===== src/rtl/tinymos6502_pkg.sv =====
// rtl/tinymos6502_pkg.sv - shared states, vectors and PSR bit positions for the tinymos6502 interrupt sequencer
package tinymos6502_pkg;

   typedef enum logic [2:0] {
      S_IDLE,
      S_PUSH_PCH,
      S_PUSH_PCL,
      S_PUSH_P,
      S_VEC_LO,
      S_VEC_HI,
      S_LOAD_PC
   } seq_state_e;

   typedef enum logic [1:0] {
      K_RESET,
      K_NMI,
      K_BRK,
      K_IRQ
   } entry_kind_e;

   localparam logic [15:0] NMI_VEC = 16'hFFFA;
   localparam logic [15:0] RST_VEC = 16'hFFFC;
   localparam logic [15:0] IRQ_VEC = 16'hFFFE;

   localparam int PSR_B = 4;
   localparam int PSR_U = 5;

   // Channel 0 shares the legacy IRQ/BRK vector; higher channels are vectored off a base.
   function automatic logic [15:0] irq_vector(input logic [15:0] base, input logic [7:0] k);
      if (k == 8'd0) begin
         return IRQ_VEC;
      end
      return base + {7'd0, k, 1'b0};
   endfunction

endpackage


===== src/rtl/irq_priority_enc.sv =====
// rtl/irq_priority_enc.sv - masked, I-flag gated, lowest-index-wins IRQ priority encoder
module irq_priority_enc
   import tinymos6502_pkg::*;
#(
   parameter int NUM_IRQ = 4,
   parameter int IDX_W   = (NUM_IRQ > 1) ? $clog2(NUM_IRQ) : 1
) (
   input  logic [NUM_IRQ-1:0] irq_i,
   input  logic [NUM_IRQ-1:0] mask_i,
   input  logic               i_flag_i,
   output logic               valid_o,
   output logic [IDX_W-1:0]   idx_o
);

   logic [NUM_IRQ-1:0] req;

   assign req = irq_i & mask_i & {NUM_IRQ{~i_flag_i}};

   // Scan from the top down so the lowest active index is the last one written.
   always_comb begin
      valid_o = 1'b0;
      idx_o   = '0;
      for (int k = NUM_IRQ - 1; k >= 0; k--) begin
         if (req[k]) begin
            valid_o = 1'b1;
            idx_o   = IDX_W'(k);
         end
      end
   end

endmodule


===== src/rtl/irq_stack_sequencer.sv =====
// rtl/irq_stack_sequencer.sv - reset/NMI/BRK/IRQ entry sequencer; TINYMOS6502_NMI_HIJACK_EN enables late-NMI vector hijack
module irq_stack_sequencer
   import tinymos6502_pkg::*;
#(
   parameter int          DATA_WIDTH = 8,
   parameter int          ADDR_WIDTH = 16,
   parameter int          NUM_IRQ    = 4,
   parameter logic [7:0]  STACK_PAGE = 8'h01,
   parameter logic [15:0] VEC_BASE   = 16'hFFE0,
   localparam int         ID_W       = $clog2(NUM_IRQ) + 1,
   localparam int         IDX_W      = (NUM_IRQ > 1) ? $clog2(NUM_IRQ) : 1
) (
   input  logic                  clk_i,
   input  logic                  rst_ni,
   input  logic                  rdy_i,
   input  logic                  nmi_i,
   input  logic [NUM_IRQ-1:0]    irq_i,
   input  logic [NUM_IRQ-1:0]    irq_mask_i,
   input  logic                  i_flag_i,
   input  logic                  brk_req_i,
   input  logic                  insn_boundary_i,
   input  logic [ADDR_WIDTH-1:0] pc_in_i,
   input  logic [7:0]            psr_in_i,
   input  logic [7:0]            sp_in_i,
   input  logic [DATA_WIDTH-1:0] data_in_i,
   output logic [ADDR_WIDTH-1:0] address_o,
   output logic [DATA_WIDTH-1:0] data_out_o,
   output logic                  rw_o,
   output logic                  busy_o,
   output logic [ADDR_WIDTH-1:0] pc_out_o,
   output logic                  pc_we_o,
   output logic [7:0]            sp_out_o,
   output logic                  sp_we_o,
   output logic                  set_i_o,
   output logic [ID_W-1:0]       irq_id_o
);

   seq_state_e  state_q, state_d;
   entry_kind_e kind_q, kind_d;
   logic [15:0] vec_q, vec_d;
   logic [7:0]  sp_q, sp_d;
   logic [7:0]  lo_q, lo_d;
   logic [7:0]  hi_q, hi_d;
   logic [ID_W-1:0] id_q, id_d;
   logic        nmi_prev_q;
   logic        nmi_pend_q, nmi_pend_d;

   logic             enc_valid;
   logic [IDX_W-1:0] enc_idx;
   logic             nmi_edge, nmi_req;
   logic [15:0]      pc16;
   logic [7:0]       psr_push;

   irq_priority_enc #(
      .NUM_IRQ (NUM_IRQ),
      .IDX_W   (IDX_W)
   ) u_prio (
      .irq_i    (irq_i),
      .mask_i   (irq_mask_i),
      .i_flag_i (i_flag_i),
      .valid_o  (enc_valid),
      .idx_o    (enc_idx)
   );

   assign nmi_edge = nmi_i & ~nmi_prev_q;
   assign nmi_req  = nmi_pend_q | nmi_edge;
   assign pc16     = 16'(pc_in_i);

   always_comb begin
      psr_push        = psr_in_i;
      psr_push[PSR_U] = 1'b1;
      psr_push[PSR_B] = (kind_q == K_BRK);
   end

   always_comb begin
      state_d    = state_q;
      kind_d     = kind_q;
      vec_d      = vec_q;
      sp_d       = sp_q;
      lo_d       = lo_q;
      hi_d       = hi_q;
      id_d       = id_q;
      nmi_pend_d = nmi_req;
      if (rdy_i) begin
         case (state_q)
            S_IDLE: begin
               if (insn_boundary_i) begin
                  if (nmi_req) begin
                     kind_d     = K_NMI;
                     vec_d      = NMI_VEC;
                     id_d       = '0;
                     nmi_pend_d = 1'b0;
                     sp_d       = sp_in_i;
                     state_d    = S_PUSH_PCH;
                  end else if (brk_req_i) begin
                     kind_d  = K_BRK;
                     vec_d   = IRQ_VEC;
                     id_d    = '0;
                     sp_d    = sp_in_i;
                     state_d = S_PUSH_PCH;
                  end else if (enc_valid) begin
                     kind_d  = K_IRQ;
                     vec_d   = irq_vector(VEC_BASE, 8'(enc_idx));
                     id_d    = ID_W'(enc_idx) + ID_W'(1);
                     sp_d    = sp_in_i;
                     state_d = S_PUSH_PCH;
                  end
               end
            end
            S_PUSH_PCH, S_PUSH_PCL, S_PUSH_P: begin
               sp_d = sp_q - 8'd1;
               if (state_q == S_PUSH_PCH) begin
                  state_d = S_PUSH_PCL;
               end else if (state_q == S_PUSH_PCL) begin
                  state_d = S_PUSH_P;
               end else begin
                  state_d = S_VEC_LO;
               end
`ifdef TINYMOS6502_NMI_HIJACK_EN
               // Kind is left alone so the pushed B bit still reflects the original entry.
               if (nmi_req && (kind_q != K_NMI) && (vec_q != NMI_VEC)) begin
                  vec_d      = NMI_VEC;
                  id_d       = '0;
                  nmi_pend_d = 1'b0;
               end
`endif
            end
            S_VEC_LO: begin
               lo_d    = data_in_i[7:0];
               state_d = S_VEC_HI;
            end
            S_VEC_HI: begin
               hi_d    = data_in_i[7:0];
               state_d = S_LOAD_PC;
            end
            S_LOAD_PC: begin
               state_d = S_IDLE;
            end
            default: begin
               state_d = S_IDLE;
            end
         endcase
      end
   end

   // The NMI edge detector keeps running during RDY stalls so a short pulse is never lost.
   always_ff @(posedge clk_i or negedge rst_ni) begin
      if (!rst_ni) begin
         nmi_prev_q <= 1'b0;
         nmi_pend_q <= 1'b0;
      end else begin
         nmi_prev_q <= nmi_i;
         nmi_pend_q <= nmi_pend_d;
      end
   end

   always_ff @(posedge clk_i or negedge rst_ni) begin
      if (!rst_ni) begin
         state_q <= S_VEC_LO;
         kind_q  <= K_RESET;
         vec_q   <= RST_VEC;
         sp_q    <= 8'd0;
         lo_q    <= 8'd0;
         hi_q    <= 8'd0;
         id_q    <= '0;
      end else begin
         state_q <= state_d;
         kind_q  <= kind_d;
         vec_q   <= vec_d;
         sp_q    <= sp_d;
         lo_q    <= lo_d;
         hi_q    <= hi_d;
         id_q    <= id_d;
      end
   end

   always_comb begin
      busy_o     = (state_q != S_IDLE);
      rw_o       = 1'b1;
      address_o  = '0;
      data_out_o = '0;
      pc_out_o   = '0;
      pc_we_o    = 1'b0;
      sp_out_o   = 8'd0;
      sp_we_o    = 1'b0;
      set_i_o    = 1'b0;
      case (state_q)
         S_PUSH_PCH: begin
            rw_o       = 1'b0;
            address_o  = ADDR_WIDTH'({STACK_PAGE, sp_q});
            data_out_o = DATA_WIDTH'(pc16[15:8]);
         end
         S_PUSH_PCL: begin
            rw_o       = 1'b0;
            address_o  = ADDR_WIDTH'({STACK_PAGE, sp_q});
            data_out_o = DATA_WIDTH'(pc16[7:0]);
         end
         S_PUSH_P: begin
            rw_o       = 1'b0;
            address_o  = ADDR_WIDTH'({STACK_PAGE, sp_q});
            data_out_o = DATA_WIDTH'(psr_push);
         end
         S_VEC_LO: address_o = ADDR_WIDTH'(vec_q);
         S_VEC_HI: address_o = ADDR_WIDTH'(vec_q + 16'd1);
         S_LOAD_PC: begin
            pc_out_o = ADDR_WIDTH'({hi_q, lo_q});
            pc_we_o  = 1'b1;
            set_i_o  = 1'b1;
            sp_out_o = sp_q;
            sp_we_o  = (kind_q != K_RESET);
         end
         default: ;
      endcase
   end

   assign irq_id_o = id_q;

endmodule


===== config.mk =====
export PLATFORM = asap7
export DESIGN_NAME = irq_stack_sequencer
export DESIGN_NICKNAME = d
export VERILOG_FILES = /design/src/rtl/tinymos6502_pkg.sv /design/src/rtl/irq_priority_enc.sv /design/src/rtl/irq_stack_sequencer.sv
export SDC_FILE = /design/constraint.sdc
export NUM_CORES = 1
export LEC_CHECK = 0
export ABC_AREA = 1
export BUFFER_PORTS_ARGS = -buffer_cell BUFx2_ASAP7_75t_R
export CORE_MARGIN = 1
export CORE_UTILIZATION = 40
export CORNER = WC
export CTS_CLUSTER_DIAMETER = 20
export DETAILED_ROUTE_END_ITERATION = 6
export GPL_TIMING_DRIVEN = 0
export HOLD_SLACK_MARGIN = 12.0
export PLACE_DENSITY = 0.7
export SLEW_MARGIN = 10
export SYNTH_ARGS = -nofsm -noshare
export SYNTH_HDL_FRONTEND = slang
export SYNTH_SLANG_ARGS = --single-unit

===== constraint.sdc =====
# times in ps, capacitances in fF
create_clock -name clk_i -period 370 [get_ports clk_i]
set_input_delay 37 -clock clk_i [delete_from_list [all_inputs] [get_ports clk_i]]
set_output_delay 37 -clock clk_i [all_outputs]
set_load 10 [all_outputs]

# ---- Word level (Yosys, flattened, before mapping)
# Index checks and enable logic that the tools add are counted.
dict set report totals {
  regBits 50
  inputBits 55
  output_inout_bits 56
  elab_cells 88
}
dict set report op_classes {
  add_sub_neg 4
  n_eq_ne 9
  n_mux 48
  n_bitwise 6
  reduce_logical 12
}
# operator n
set ops {}
lappend ops {{two-way mux 16 bit} 6}
lappend ops {{case mux 16 bit (3 select lines)} 1}
lappend ops {{two-way mux 8 bit} 5}
lappend ops {{two-way mux 3 bit} 9}
lappend ops {{case mux 8 bit (3 select lines)} 1}
lappend ops {{two-way mux 1 bit} 17}
lappend ops {{adder 16 x 1 -> 16 bit, second input constant} 1}
lappend ops {{case mux 8 bit (2 select lines)} 1}
lappend ops {{two-way mux 2 bit} 7}
lappend ops {{case mux 3 bit (4 select lines)} 1}
lappend ops {{== test 3 bit, second input constant} 3}
lappend ops {{bitwise AND 4 bit} 2}
lappend ops {{AND reduction 4 bit} 2}
lappend ops {{subtractor 8 x 1 -> 8 bit, second input constant} 1}
lappend ops {{adder 6 x 4 -> 7 bit, first input constant} 1}
lappend ops {{== test 3 x 2 -> 1 bit, second input constant} 2}
lappend ops {{nonzero test 3 bit} 2}
lappend ops {{!= test 4 bit, second input constant} 1}
lappend ops {{AND reduction 2 bit} 2}
lappend ops {{nonzero test 2 bit} 2}
lappend ops {{adder 2 x 1 -> 3 bit, second input constant} 1}
lappend ops {{== test 3 x 1 -> 1 bit, second input constant} 1}
lappend ops {{zero test 3 bit} 1}
lappend ops {{AND reduction 3 bit} 1}
lappend ops {{other kinds (7)} 8}

# ---- Logic depth before layout (Yosys ltp)
# Gate-level depths: netlist of run 1.
dict set report depth {
  depth_word 18
  depth_mapped 8
  mapped_depth_nobuf 8
}

# ---- Cells and area by module
# A second synthesis of run 1 with hierarchy kept.
dict set report unflattened {
  hier_cells 298
  area_unflattened_um2 38.054
}
# mod instances cells_per_inst area_each_um2 seq_area_each_um2
set modules_own_cells {}
lappend modules_own_cells {irq_stack_sequencer 1 283 36.435 14.026}
lappend modules_own_cells {irq_priority_enc 1 15 1.618 0.000}

# ---- Worst setup path before layout of run 1
# OpenSTA, ideal clock, no wires.
dict set report synth_timing {
  path_type {flip-flop to output port}
  startpoint {reg state_q[1]}
  endpoint {out sp_we_o}
  arrival_ps 443.7
  required_time_ps 333.0
  slack_ps -110.7
  stages_incl_launch_ff 7
  n_path_buf 2
  cell_sequence {DFFASRHQNx1 > INVx3 > AND3x1 > BUFx3 > INVx2 > BUFx3 > AOI21x1}
}
dict set report synth_via {
  elab_chain_len 2
}
# item line
set synth_lines {}
lappend synth_lines {{from (decl)} irq_stack_sequencer.sv:38} ;# seq_state_e state_q, state_d;
lappend synth_lines {{from (signal assigned)} irq_stack_sequencer.sv:167} ;# state_q <= state_d;
lappend synth_lines {{== test 3 bit} irq_stack_sequencer.sv:187} ;# case (state_q)
lappend synth_lines {{two-way mux 1 bit} irq_stack_sequencer.sv:187}
lappend synth_lines {{to (decl)} irq_stack_sequencer.sv:33} ;# output logic sp_we_o,
# Every way passes these cells.

# ---- Worst setup path in the final report of run 1
dict set report layout_timing {
  startpoint {reg state_q[1]}
  endpoint {out pc_out_o[6]}
}
dict set report layout_via {
  elab_chain_len 2
}
# item line
set layout_lines {}
lappend layout_lines {{== test 3 bit} irq_stack_sequencer.sv:187}
lappend layout_lines {{two-way mux 16 bit} irq_stack_sequencer.sv:187}
lappend layout_lines {{to (decl)} irq_stack_sequencer.sv:30} ;# output logic [ADDR_WIDTH-1:0] pc_out_o,
# Every way passes these cells.

==> summary.md, run 1 <==
| Metric | Value |
|---|---|
| Worst Max-Slew Pin Slew | approximately 260 ps |
| Family with the most delay on the worst path | buffers and inverters |
| Post-DR wirelength/cell | 1.77 um |
| GRT overflow | 0 |
| DP HPWL | just under 700 um |
| DRC | 0 |
| Synth Register Bits | 37 |
| CTS tree | built |
| Total chip power | 0.00105 W |
| Largest stage delay, worst path | 125 ps |
| Critical-path top delay cell | DFFASRHQNx1 |
| YS warnings | 1 |
| Starting density of the core | 0.406 |
| Sequential element share of the synthesized area | 0.385 |
| Worst-case clock buffer depth | 2 |
| PortBufs | 108 |
| Clock sink total | 37 |
| Dpl cells | 497 |
| # rows | 35 |
| Clk slew on worst S/H paths | 52 ps |
| Fin cells | 580 |
| Leak | 1120 nW |
| Length of the first detailed-routing pass in iterations | 2 |
| Failing checks | setup timing |
| Switching part of the total power | 0.485 |
| Worst setup margin | -94.9 ps |
| Reg2reg path depth | 8 |
| Pre-CTS WS | -75.8 ps |
| Final Max Tran Viols | 0 |
| Max-cap violations | 0 |
| Buf/Inv on CP | 5 |
| Final Skew | 10.3 ps |
| Tmin final | 465 ps |
| CP endpoint kind | output port |
| Routability cong. | 0.551 |
| Fin nets | 564 |
| RSZ-0062 raised after global routing | true |
| Crit path depth | 7 |
| Pin count of the biggest net entering global routing | 38 |
| Status | complete, but fails checks |
| Die Width | 11.5 um |
| Die area | 133 um2 |
| DR vias | 3,389 |
| Net Sw Power | 0.000511 W |
| Proportion of layout cells with a drive suffix above 1 | 0.594 |
| Critical path fanouts, max | 5 |
| Gr usage total | 0.0891 |
| Clock latency on the worst-skew pair | 81 ps |
| Cell mode on critical path | BUFx6f |
| Combinational share of power | 0.760 |
| Antenna cells | 0 |
| WP data arrival | approximately 430 ps |
| CTS buffer count | 5 |
| Root buf cell | BUFx2 |
| Distinct cells, synth | 30 |
| Clock power share | 0.045 |
| Synthesized cell area | 36.4 um2 |
| Seq pwr share | 0.195 |
| Worst path cell trace | INVx3 > AND3x1 > BUFx6f > INVx8 > BUFx4f > NOR2x2 > BUFx6f |
| Total wire length | between 1000 and 1500 um |
| Setup CP Type | flip-flop to output port |
| Req. time, crit path | 333 ps |
| Final setup viols | 82 |
| Post-Syn Area per Cell | 0.129 um2 |
| Worst min path class | primary input to asynchronous set/reset pin |
| DRT iter0 DRCs | 80 |
| Worst setup SP type | flip-flop |
| Relative slew slack | 0.179 |
| Final hold violations | 0 |
| Internal cell power | 0.000541 W |
| Vias per cell | 5.84 |
| Core ar. | 89.8 um2 |
| Cell count after synthesis | 283 |
| R2R Setup Slk | -61 ps |
| Area growth, synth to finish | 81.8% |
| FF-to-FF End | vec_q[2] |
| Part of the cycle the worst path needs | 1.26 |
| Global-route wire length before repair | about 1600 um |
| Antenna Violating Nets Remaining | 0 |
| TNS Setup | -5081 ps |
| VDD IR-drop max | 0.00720 V |
| Maximum clock frequency | 2150 MHz |
| IO Pins | 111 |
| DIE HEIGHT | 11.5 um |
| RR Startpoint | state_q[1] |
| H-tree depth | 2 |
| Vias in the first global route | 3,299 |
| PD cells | 15,900 nW/um2 |
-- power groups by stage --
| stage | registers (W) | logic [W] | clock network (W) |
|---|---|---|---|
| 3_3_place_gp | 0.000207 | 0.000576 | 0 |
| 2_1_floorplan | 0.000202 | 0.000488 | 0 |
| 5_1_grt | 0.000209 | 0.000823 | 0.0000503 |
| 3_5_place_dp | 0.000208 | 0.000579 | 0 |
| 4_1_cts | 0.000200 | 0.000734 | 0.0000480 |
| 6_report | 0.000205 | 0.000800 | 0.0000470 |
-- area by class of cell --
class                      count  area, um2
fill                         390       23.6
buffer                        16       2.68
inverter                      29       1.55
multi-input combinational    193       21.9
tie                           37       1.62
clock inverter                 2      0.175
timing repair inverter         1      0.102
timing repair buffer         189       21.7
sequential                    37       14.0
clock buffer                   6      0.437
tap                           70       2.04
-- placed cells by master (no fill, tap or decap), types with 2 or more instances in the layout --
master	synthesis	routed
NOR2x2	2	29
BUFx12f	0	23
OA21x2	4	4
OR3x1	2	2
NOR3x1	2	2
AND3x1	9	6
AOI21x1	8	8
TIEHIx1	1	37
AO21x2	3	11
XOR2x2	3	3
NOR2x1	44	17
INVx1	23	21
AND2x2	18	9
BUFx6f	1	66
INVx2	4	3
BUFx4f	0	3
AO21x1	36	28
AO221x2	0	2
NAND2x1	23	19
BUFx2	15	107
DFFASRHQNx1	37	37
OAI21x1	17	17
AO32x1	11	11
AND2x4	0	9
INVx5	0	2
BUFx3	7	12
INVx3	1	4
NAND2x2	3	7
AND3x2	0	2
-- worst max-delay path by stage --
stage	from	to	slack (ps)
floorplan	state_q[1]	sp_q[6]	-60
global placement	state_q[0]	vec_q[2]	-73
detailed placement	state_q[0]	vec_q[2]	-76
CTS	state_q[2]	address_o[1]	-96
global route	state_q[1]	sp_we_o	-112
finish	state_q[1]	pc_out_o[6]	-95
-- Yosys cell counts (all sizes together) --
cell,instances,area share
AND2,18,0.043
NAND2,26,0.067
AO32,11,0.035
OAI21,17,0.054
NOR3,2,0.0088
AO221,2,0.0080
XNOR2,1,0.0044
OR3,3,0.0076
OA21,4,0.011
INV,29,0.038
BUF,23,0.051
NOR2,46,0.11
OR2,1,0.0024
NAND3,2,0.0088
AO21,39,0.095
XOR2,3,0.013
AOI21,8,0.026
AOI22,1,0.0040
AND3,9,0.022
TIEHI,1,0.0012
DFFASRHQN,37,0.39
-- cell families (layout without fill, tap and decap cells) --
family | after synthesis | count (layout) | share of synthesized area
buffers and inverters | 52 | 243 | 0.0893
XOR/XNOR | 4 | 4 | 0.0176
AO/OA/AOI/OAI | 82 | 82 | 0.233
flip-flops | 37 | 37 | 0.385
other | 1 | 37 | 0.00120
AND/OR/NAND/NOR | 107 | 107 | 0.273
-- sequential cells by signal, summed over array words and instances (netlist names) --
| signal | cells |
|---|---|
| hi_q | 8 |
| irq_id_o | 3 |
| kind_q | 2 |
| lo_q | 8 |
| nmi_pend_q | 1 |
| nmi_prev_q | 1 |
| sp_q | 8 |
| state_q | 3 |
| vec_q | 3 |
-- per-stage QoR --
| stage | hold WS (ps) | instance area [um2] | utilization |
|---|---|---|---|
| floorplan | -5.84 | 39.6 | - |
| global placement | 45.6 | 49.5 | 0.551 |
| detailed placement | 46.3 | 49.5 | 0.551 |
| CTS | 12.9 | 61.3 | 0.683 |
| global route | 18.6 | 66.2 | 0.737 |
| finish | 19.2 | 66.2 | 0.737 |
-- repair_timing --
action	4_1_cts	5_1_grt
pin swaps	6	17
endpoints found under the setup margin	88	87
hold buffers	26	2
hold endpoints to repair	55	2
cloned	4	2
resized for setup	197	81
setup buffers	33	15
-- routing by layer --
metal  track usage  part of all wire  wire length, um  up-vias
M1               -                 -                -     1334
M2           0.189              0.33              341     1767
M3           0.178              0.51              524      231
M4          0.0416              0.11              116       57
M5          0.0269             0.045               46        0
M6               0                 0                0        0
M7               0                 0                0        -
(Power assumes the default switching activity.)
==> inputs of run 2 (changes only) <==
--- a/config.mk
+++ b/config.mk
@@ -15,6 +15,7 @@
 export GPL_TIMING_DRIVEN = 0
 export HOLD_SLACK_MARGIN = 12.0
 export PLACE_DENSITY = 0.7
+export REMOVE_ABC_BUFFERS = 1
 export SLEW_MARGIN = 10
 export SYNTH_ARGS = -nofsm -noshare
 export SYNTH_HDL_FRONTEND = slang
==> run 2 against run 1 <==
Against the previous run: the run still ends with setup timing unresolved; highest routed layer unchanged; die area unchanged; via count rose by 4.0%; first-iteration DRC count grew 19%; non-clock buffer count is 9 lower; clock skew decreased by 1.0 ps; largest power group unchanged; largest cell class is now multi-input combinational cells; setup slack gained 7.4 ps; combinational power is 1% lower; hold slack better by 4.5 ps.
==> summary.md, run 2 (synthesis results as in run 1) <==
| Metric | Value |
|---|---|
| Status | complete, but fails checks |
| Failing checks | setup timing |
| Vias per cell | 6.12 (+4.7%) |
| RSZ-0062 raised after global routing | true |
| Tmin final | 458 ps (-7.38 ps) |
| WP data arrival | 421 ps (-7 ps) |
| H-tree depth | 2 (unchanged) |
| Maximum clock frequency | 2190 MHz (+1.6%) |
| Final Skew | 9.26 ps (-1.02 ps) |
| Fin area | 63.8 um2 (-3.7%) |
| Final hold violations | 0 (unchanged) |
| Req. time, crit path | 333 ps (about the same) |
| Core ar. | 89.8 um2 (unchanged) |
| Leak | 968 nW (-14%) |
| Clock sink total | 37 (unchanged) |
| GRT M2 Usage | 0.198 (+0.00881) |
| DIE HEIGHT | 11.5 um (unchanged) |
| Antenna cells | 0 (unchanged) |
| Final setup viols | 88 (+7.3%) |
| Largest registers | hi_q: 8 flops, lo_q: 8 flops, sp_q: 8 flops |
| Vias in the first global route | 3,518 (+6.6%) |
| Part of the cycle the worst path needs | 1.24 (-0.0199) |
| VDD IR-drop max | 0.00505 V (-30%) |
| Global-route wire length before repair | 1700 um (+9.1%) |
| DR vias | 3,525 (+4.0%) |
| Worst setup margin | -87.5 ps (+7.38 ps) |
| Fin nets | 560 (-0.71%) |
| Commonest non-fill, non-tap cells in the layout | BUFx2 (109), BUFx6f (58), DFFASRHQNx1 (37), TIEHIx1 (37), AO21x1 (36) |
| Worst min path class | primary input to flip-flop |
| Gr usage total | 0.0979 (+0.00875) |
| Final Max Tran Viols | 0 (unchanged) |
| DP HPWL | 631 um (-6.5%) |
| Fillers | 413 (+5.9%) |
| Commonest non-fill, non-tap cell in the layout | BUFx2 |
| Routability cong. | 0.521 (-5.4%) |
| Worst Max-Slew Pin Slew | 85.3 ps (-177 ps) |
| Clock latency on the worst-skew pair | 83 ps (+2 ps) |
| Total chip power | 0.00104 W (-1.3%) |
| # rows | 35 (unchanged) |
| Critical path fanouts, max | 8 (+3) |
| PD cells | 16,300 nW/um2 (+2.5%) |
| Area growth, synth to finish | 75.2% |
| PortBufs | 108 (unchanged) |
| Root buf cell | BUFx2 |
| Worst-case clock buffer depth | 2 (unchanged) |
| CP endpoint kind | output port |
| CTS buffer count | 5 (unchanged) |
| Clk slew on worst S/H paths | 61 ps (+9 ps) |
| Length of the first detailed-routing pass in iterations | 4 (+2) |
| GR peak layer | M3 |
| DRT iter0 DRCs | 95 (+19%) |
| Total wire length | 1060 um (+3.2%) |
| TNS Setup | -6037 ps (-956 ps) |
| Post-DR wirelength/cell | 1.84 um (+3.9%) |
| Worst setup SP type | flip-flop |
| M4 global-route usage | 0.0350 (-0.00658) |
| Die area | 133 um2 (unchanged) |
| Max-cap violations | 0 (unchanged) |
| Pin count of the biggest net entering global routing | 38 (unchanged) |
| M3 Track Usage GR | 0.206 (+0.0278) |
| Starting density of the core | 0.406 (unchanged) |
| DRC | 0 (unchanged) |
| Antenna Violating Nets Remaining | 0 (unchanged) |
| CTS tree | built |
| Setup CP Type | flip-flop to output port |
| Placed Area | 46.1 um2 (-7.0%) |
| Proportion of layout cells with a drive suffix above 1 | 0.549 (-0.0447) |
| IO Pins | 111 (unchanged) |
| Relative slew slack | 0.733 (+0.555) |
| GRT overflow | 0 (unchanged) |
| Die Width | 11.5 um (unchanged) |
[run 2: cell types whose count changed in the layout (fill, tap and decap cells not counted), moves of 5 or more]
cell	before	now
AO21x2	11	3
BUFx6f	66	58
NOR2x2	29	15
AND3x4	1	9
BUFx3	12	17
AND2x2	9	14
AO21x1	28	36
BUFx12f	23	13
NOR2x1	17	32
AND2x4	9	4
[run 2: cell type report]
cell class | count | area, um2 | share of cell area
clock inverters | 3 | 0.262 | 0.00411
repair inverters | 2 | 0.248 | 0.00388
inverters | 29 | 1.69 | 0.0265
well taps | 70 | 2.04 | 0.0320
tie cells | 37 | 1.62 | 0.0254
clock buffers | 5 | 0.365 | 0.00571
flip-flops and latches | 37 | 14.0 | 0.220
multi-input cells | 197 | 21.9 | 0.343
repair buffers | 196 | 21.6 | 0.339
[run 2: what timing repair did]
| item | CTS | global route |
|---|---|---|
| resized for setup | 260 | 17 |
| cloned | 6 | 0 |
| endpoints found under the setup margin | 88 | 88 |
| pin swaps | 37 | 15 |
| endpoints found under the hold margin | 57 | 18 |
| setup buffers | 45 | 12 |
| hold buffers | 28 | 4 |
[run 2: worst max-delay path, stage by stage, from the launching register on]
cell         delay [ps]
DFFASRHQNx1         113
BUFx3                42
BUFx6f               29
AND3x4               58
INVx8                29
NOR2x1               23
BUFx6f               39
[run 2: metal layers]
| metal | wire (um) | share of wire |
|---|---|---|
| M3 | 538 | 0.51 |
| M4 | 108 | 0.10 |
| M2 | 343 | 0.32 |
| M5 | 70 | 0.066 |
| M6 | 0 | 0 |
| M7 | 0 | 0 |
[run 2: path summary, 6_finish.rpt]
| path | startpoint | to | slack, ps | cells after the start |
|---|---|---|---|---|
| worst max-delay path | state_q[0] | pc_out_o[4] | -88 | 6 |
| worst min-delay path | i_flag_i | vec_q[1] | 24 | 5 |
| worst max register to register | state_q[1] | sp_q[3] | -81 | 8 |
| worst min register to register | vec_q[1] | vec_q[1] | 81 | 1 |
| max in group asynchronous | rst_ni | lo_q[7] | 255 | 6 |
| min in group asynchronous | rst_ni | sp_q[6] | 29 | 5 |
[run 2: per-stage QoR]
| stage | worst slack [ps] | hold WS [ps] | cells | utilization |
|---|---|---|---|---|
| final | -87.5 | 23.7 | 576 | 0.710 |
| after global routing | -100 | 23.0 | 576 | 0.710 |
| after CTS | -77.9 | 13.8 | 559 | 0.686 |
| after detailed placement | -169 | 46.6 | 474 | 0.513 |
| after global placement | -162 | 46.2 | 474 | 0.513 |
| after floorplan | -634 | -5.84 | 296 | - |
[run 2: report_power, final]
group	switching [W]	internal [W]
sequential	0.0000436	0.000154
clock	0.0000345	0.0000145
combinational	0.000438	0.000353
total	0.000517	0.000522
==> inputs of run 3 (changes only) <==
--- a/config.mk
+++ b/config.mk
@@ -10,11 +10,12 @@
 export CORE_MARGIN = 1
 export CORE_UTILIZATION = 40
 export CORNER = WC
+export CTS_BUF_LIST = BUFx4_ASAP7_75t_R BUFx8_ASAP7_75t_R
 export CTS_CLUSTER_DIAMETER = 20
 export DETAILED_ROUTE_END_ITERATION = 6
 export GPL_TIMING_DRIVEN = 0
 export HOLD_SLACK_MARGIN = 12.0
-export PLACE_DENSITY = 0.7
+export PLACE_DENSITY = 0.74
 export REMOVE_ABC_BUFFERS = 1
 export SLEW_MARGIN = 10
 export SYNTH_ARGS = -nofsm -noshare
==> run 3 against run 2 <==
Against the previous run: the flow still finishes with violations (setup timing); maximum frequency grew 2.7%; clock power grew 11%; non-clock buffer count shrank 5; register-to-register slack gained 26 ps; hold slack lost 10 ps; sequential share of layout area is essentially flat; clock skew shrank 4.0 ps; global-route usage shrank 0.61 points; critical path type unchanged.
==> summary.md, run 3 (synthesis results as in run 1) <==
| Metric | Value |
|---|---|
| DRT iter0 DRCs | 83 (-13%) |
| Post-DR wirelength/cell | 1.92 um (+4.4%) |
| Max-cap violations | 0 (unchanged) |
| Clock sink total | 37 (unchanged) |
| Status | complete, but fails checks |
| Global-route wire length before repair | 1600 um (-5.6%) |
| M3 WL | 566 um (+5.2%) |
| Min-delay src | data_in_i[1] |
| Seq pwr share | 0.183 (-0.007) |
| Proportion of layout cells with a drive suffix above 1 | 0.534 (-0.0154) |
| Routed length on M4 | 98 um (-9.3%) |
| Fin cells | 570 (-1.0%) |
| Fin area | 63.7 um2 (-0.14%) |
| Critical path fanouts, max | 7 (-1) |
| Clk slew on worst S/H paths | 35 ps (-26 ps) |
| Crit path from | state_q[0] |
| Part of the cycle the worst path needs | 1.20 (-0.0326) |
| Worst min path class | primary input to flip-flop |
| Core ar. | 89.8 um2 (unchanged) |
| RR Startpoint | state_q[2] |
| Combinational share of power | 0.766 (+0.004) |
| Relative slew slack | 0.190 (-0.543) |
| Vias in the first global route | 3,342 (-5.0%) |
| Length of the first detailed-routing pass in iterations | 3 (-1) |
| CTS buffer count | 5 (unchanged) |
| Failing checks | setup timing |
| Worst-case clock buffer depth | 2 (unchanged) |
| Dpl cells | 474 (unchanged) |
| RSZ-0062 raised after global routing | true |
| Fin nets | 554 (-1.1%) |
| Final hold violations | 0 (unchanged) |
| Total chip power | 0.00106 W (+2.3%) |
| Routability cong. | 0.512 (-1.8%) |
| Req. time, crit path | 333 ps (about the same) |
| DR vias | 3,448 (-2.2%) |
| CP endpoint kind | output port |
| Die area | 133 um2 (unchanged) |
| DIE HEIGHT | 11.5 um (unchanged) |
| Root buf cell | BUFx4 |
| End-of-flow core utilization | 0.709 (-0.000974) |
| Setup CP Type | flip-flop to output port |
| Commonest non-fill, non-tap cell in the layout | BUFx2 |
| Worst setup SP type | flip-flop |
| Internal cell power | 0.000545 W (+4.5%) |
| CTS tree | built |
| GRT overflow | 0 (unchanged) |
| Sequential standard cell area | 14.0 um2 (unchanged) |
| Final setup viols | 88 (unchanged) |
| Worst setup margin | -75.5 ps (+12.1 ps) |
| Multi-input logic area | 21.6 um2 (-1.3%) |
| # rows | 35 (unchanged) |
| DRC | 0 (unchanged) |
| Final Skew | 5.29 ps (-3.97 ps) |
| DP HPWL | 636 um (+0.79%) |
| Commonest non-fill, non-tap cells in the layout | BUFx2 (96), BUFx6f (59), NOR2x1 (38) |
| Clock latency on the worst-skew pair | 81 ps (about the same) |
| Tmin final | 445 ps (-12.1 ps) |
| Total wire length | 1100 um (+3.3%) |
| Maximum clock frequency | 2240 MHz (+2.7%) |
| Fillers | 388 (-6.1%) |
| Gr usage total | 0.0918 (-0.00610) |
| Worst Max-Slew Pin Slew | 259 ps (+174 ps) |
| Antenna cells | 0 (unchanged) |
| Starting density of the core | 0.406 (unchanged) |
| Vias per cell | 6.05 (-1.2%) |
| Wire length on M2 | 362 um (+5.5%) |
| Switching part of the total power | 0.486 (-0.0108) |
| WP data arrival | 408 ps (-12 ps) |
| Antenna Violating Nets Remaining | 0 (unchanged) |
| VDD IR-drop max | 0.00532 V (+5.3%) |
| Largest registers | hi_q: 8 flops, lo_q: 8 flops, sp_q: 8 flops |
| Die Width | 11.5 um (unchanged) |
| PD cells | 16,700 nW/um2 (+2.5%) |
| Net Sw Power | 0.000517 W (+0.12%) |
| Placed Area | 46.1 um2 (unchanged) |
| Final Max Tran Viols | 0 (unchanged) |
| H-tree depth | 2 (unchanged) |
| Clock power share | 0.051 (+0.004) |
| IO Pins | 111 (unchanged) |
| Pin count of the biggest net entering global routing | 38 (unchanged) |
| PortBufs | 108 (unchanged) |
| Area growth, synth to finish | 74.9% |
| Leak | 985 nW (+1.8%) |
## run 3: layer usage
metal	global-route usage	share of wire	vias to the layer above
M1	-	-	1321
M2	0.187	0.33	1807
M3	0.193	0.52	240
M4	0.0290	0.089	80
M5	0.0378	0.063	0
M6	0	0	0
M7	0	0	-
## run 3: power by group through the flow
| stage | Combinational, W | Sequential [W] | Clock (W) |
|---|---|---|---|
| 2_1_floorplan | 0.000430 | 0.000197 | 0 |
| 3_3_place_gp | 0.000529 | 0.000202 | 0 |
| 3_5_place_dp | 0.000533 | 0.000203 | 0 |
| 4_1_cts | 0.000751 | 0.000193 | 0.0000539 |
| 5_1_grt | 0.000835 | 0.000198 | 0.0000576 |
| 6_report | 0.000814 | 0.000195 | 0.0000543 |
## run 3: per-stage QoR
stage               setup TNS [ps]  setup WS (ps)  hold slack (ps)
CTS                          -3422          -70.8             12.0
detailed placement          -10060           -171             46.5
finish                       -4198          -75.5             13.2
global placement             -9542           -165             46.2
floorplan                   -26599           -634            -5.84
global route                 -5136          -87.6             12.6
## run 3: worst max-delay path, stage by stage (launching register included)
cell and delay [ps]:
DFFASRHQNx1 99, BUFx6f 41, BUFx6f 29, AND3x4 56, BUFx2 40, AND2x4 31, BUFx12f 29
## run 3: what timing repair did
action / CTS / global route
endpoints found under the setup margin: 88 / 87
pin swaps: 25 / 29
setup buffers: 42 / 14
cloned: 5 / 1
hold buffers: 21 / 5
resized for setup: 246 / 35
hold endpoints to repair: 54 / 7
## run 3: worst paths after layout
check                         endpoint  slack (ps)  depth (start not counted)
min                            lo_q[1]          13                          3
max reg2reg                    sp_q[6]         -55                          9
max                        sp_out_o[0]         -75                          6
min in group asynchronous      sp_q[6]          28                          2
max in group asynchronous   state_q[2]         229                          2
min reg2reg                   vec_q[1]          82                          1
## run 3: layout make-up
| cell class | count | area share |
|---|---|---|
| repair inverters | 1 | 0.00229 |
| well taps | 70 | 0.0320 |
| repair buffers | 191 | 0.342 |
| flip-flops and latches | 37 | 0.220 |
| inverters | 29 | 0.0275 |
| clock inverters | 3 | 0.00320 |
| clock buffers | 5 | 0.00801 |
| tie cells | 37 | 0.0254 |
| multi-input cells | 197 | 0.340 |
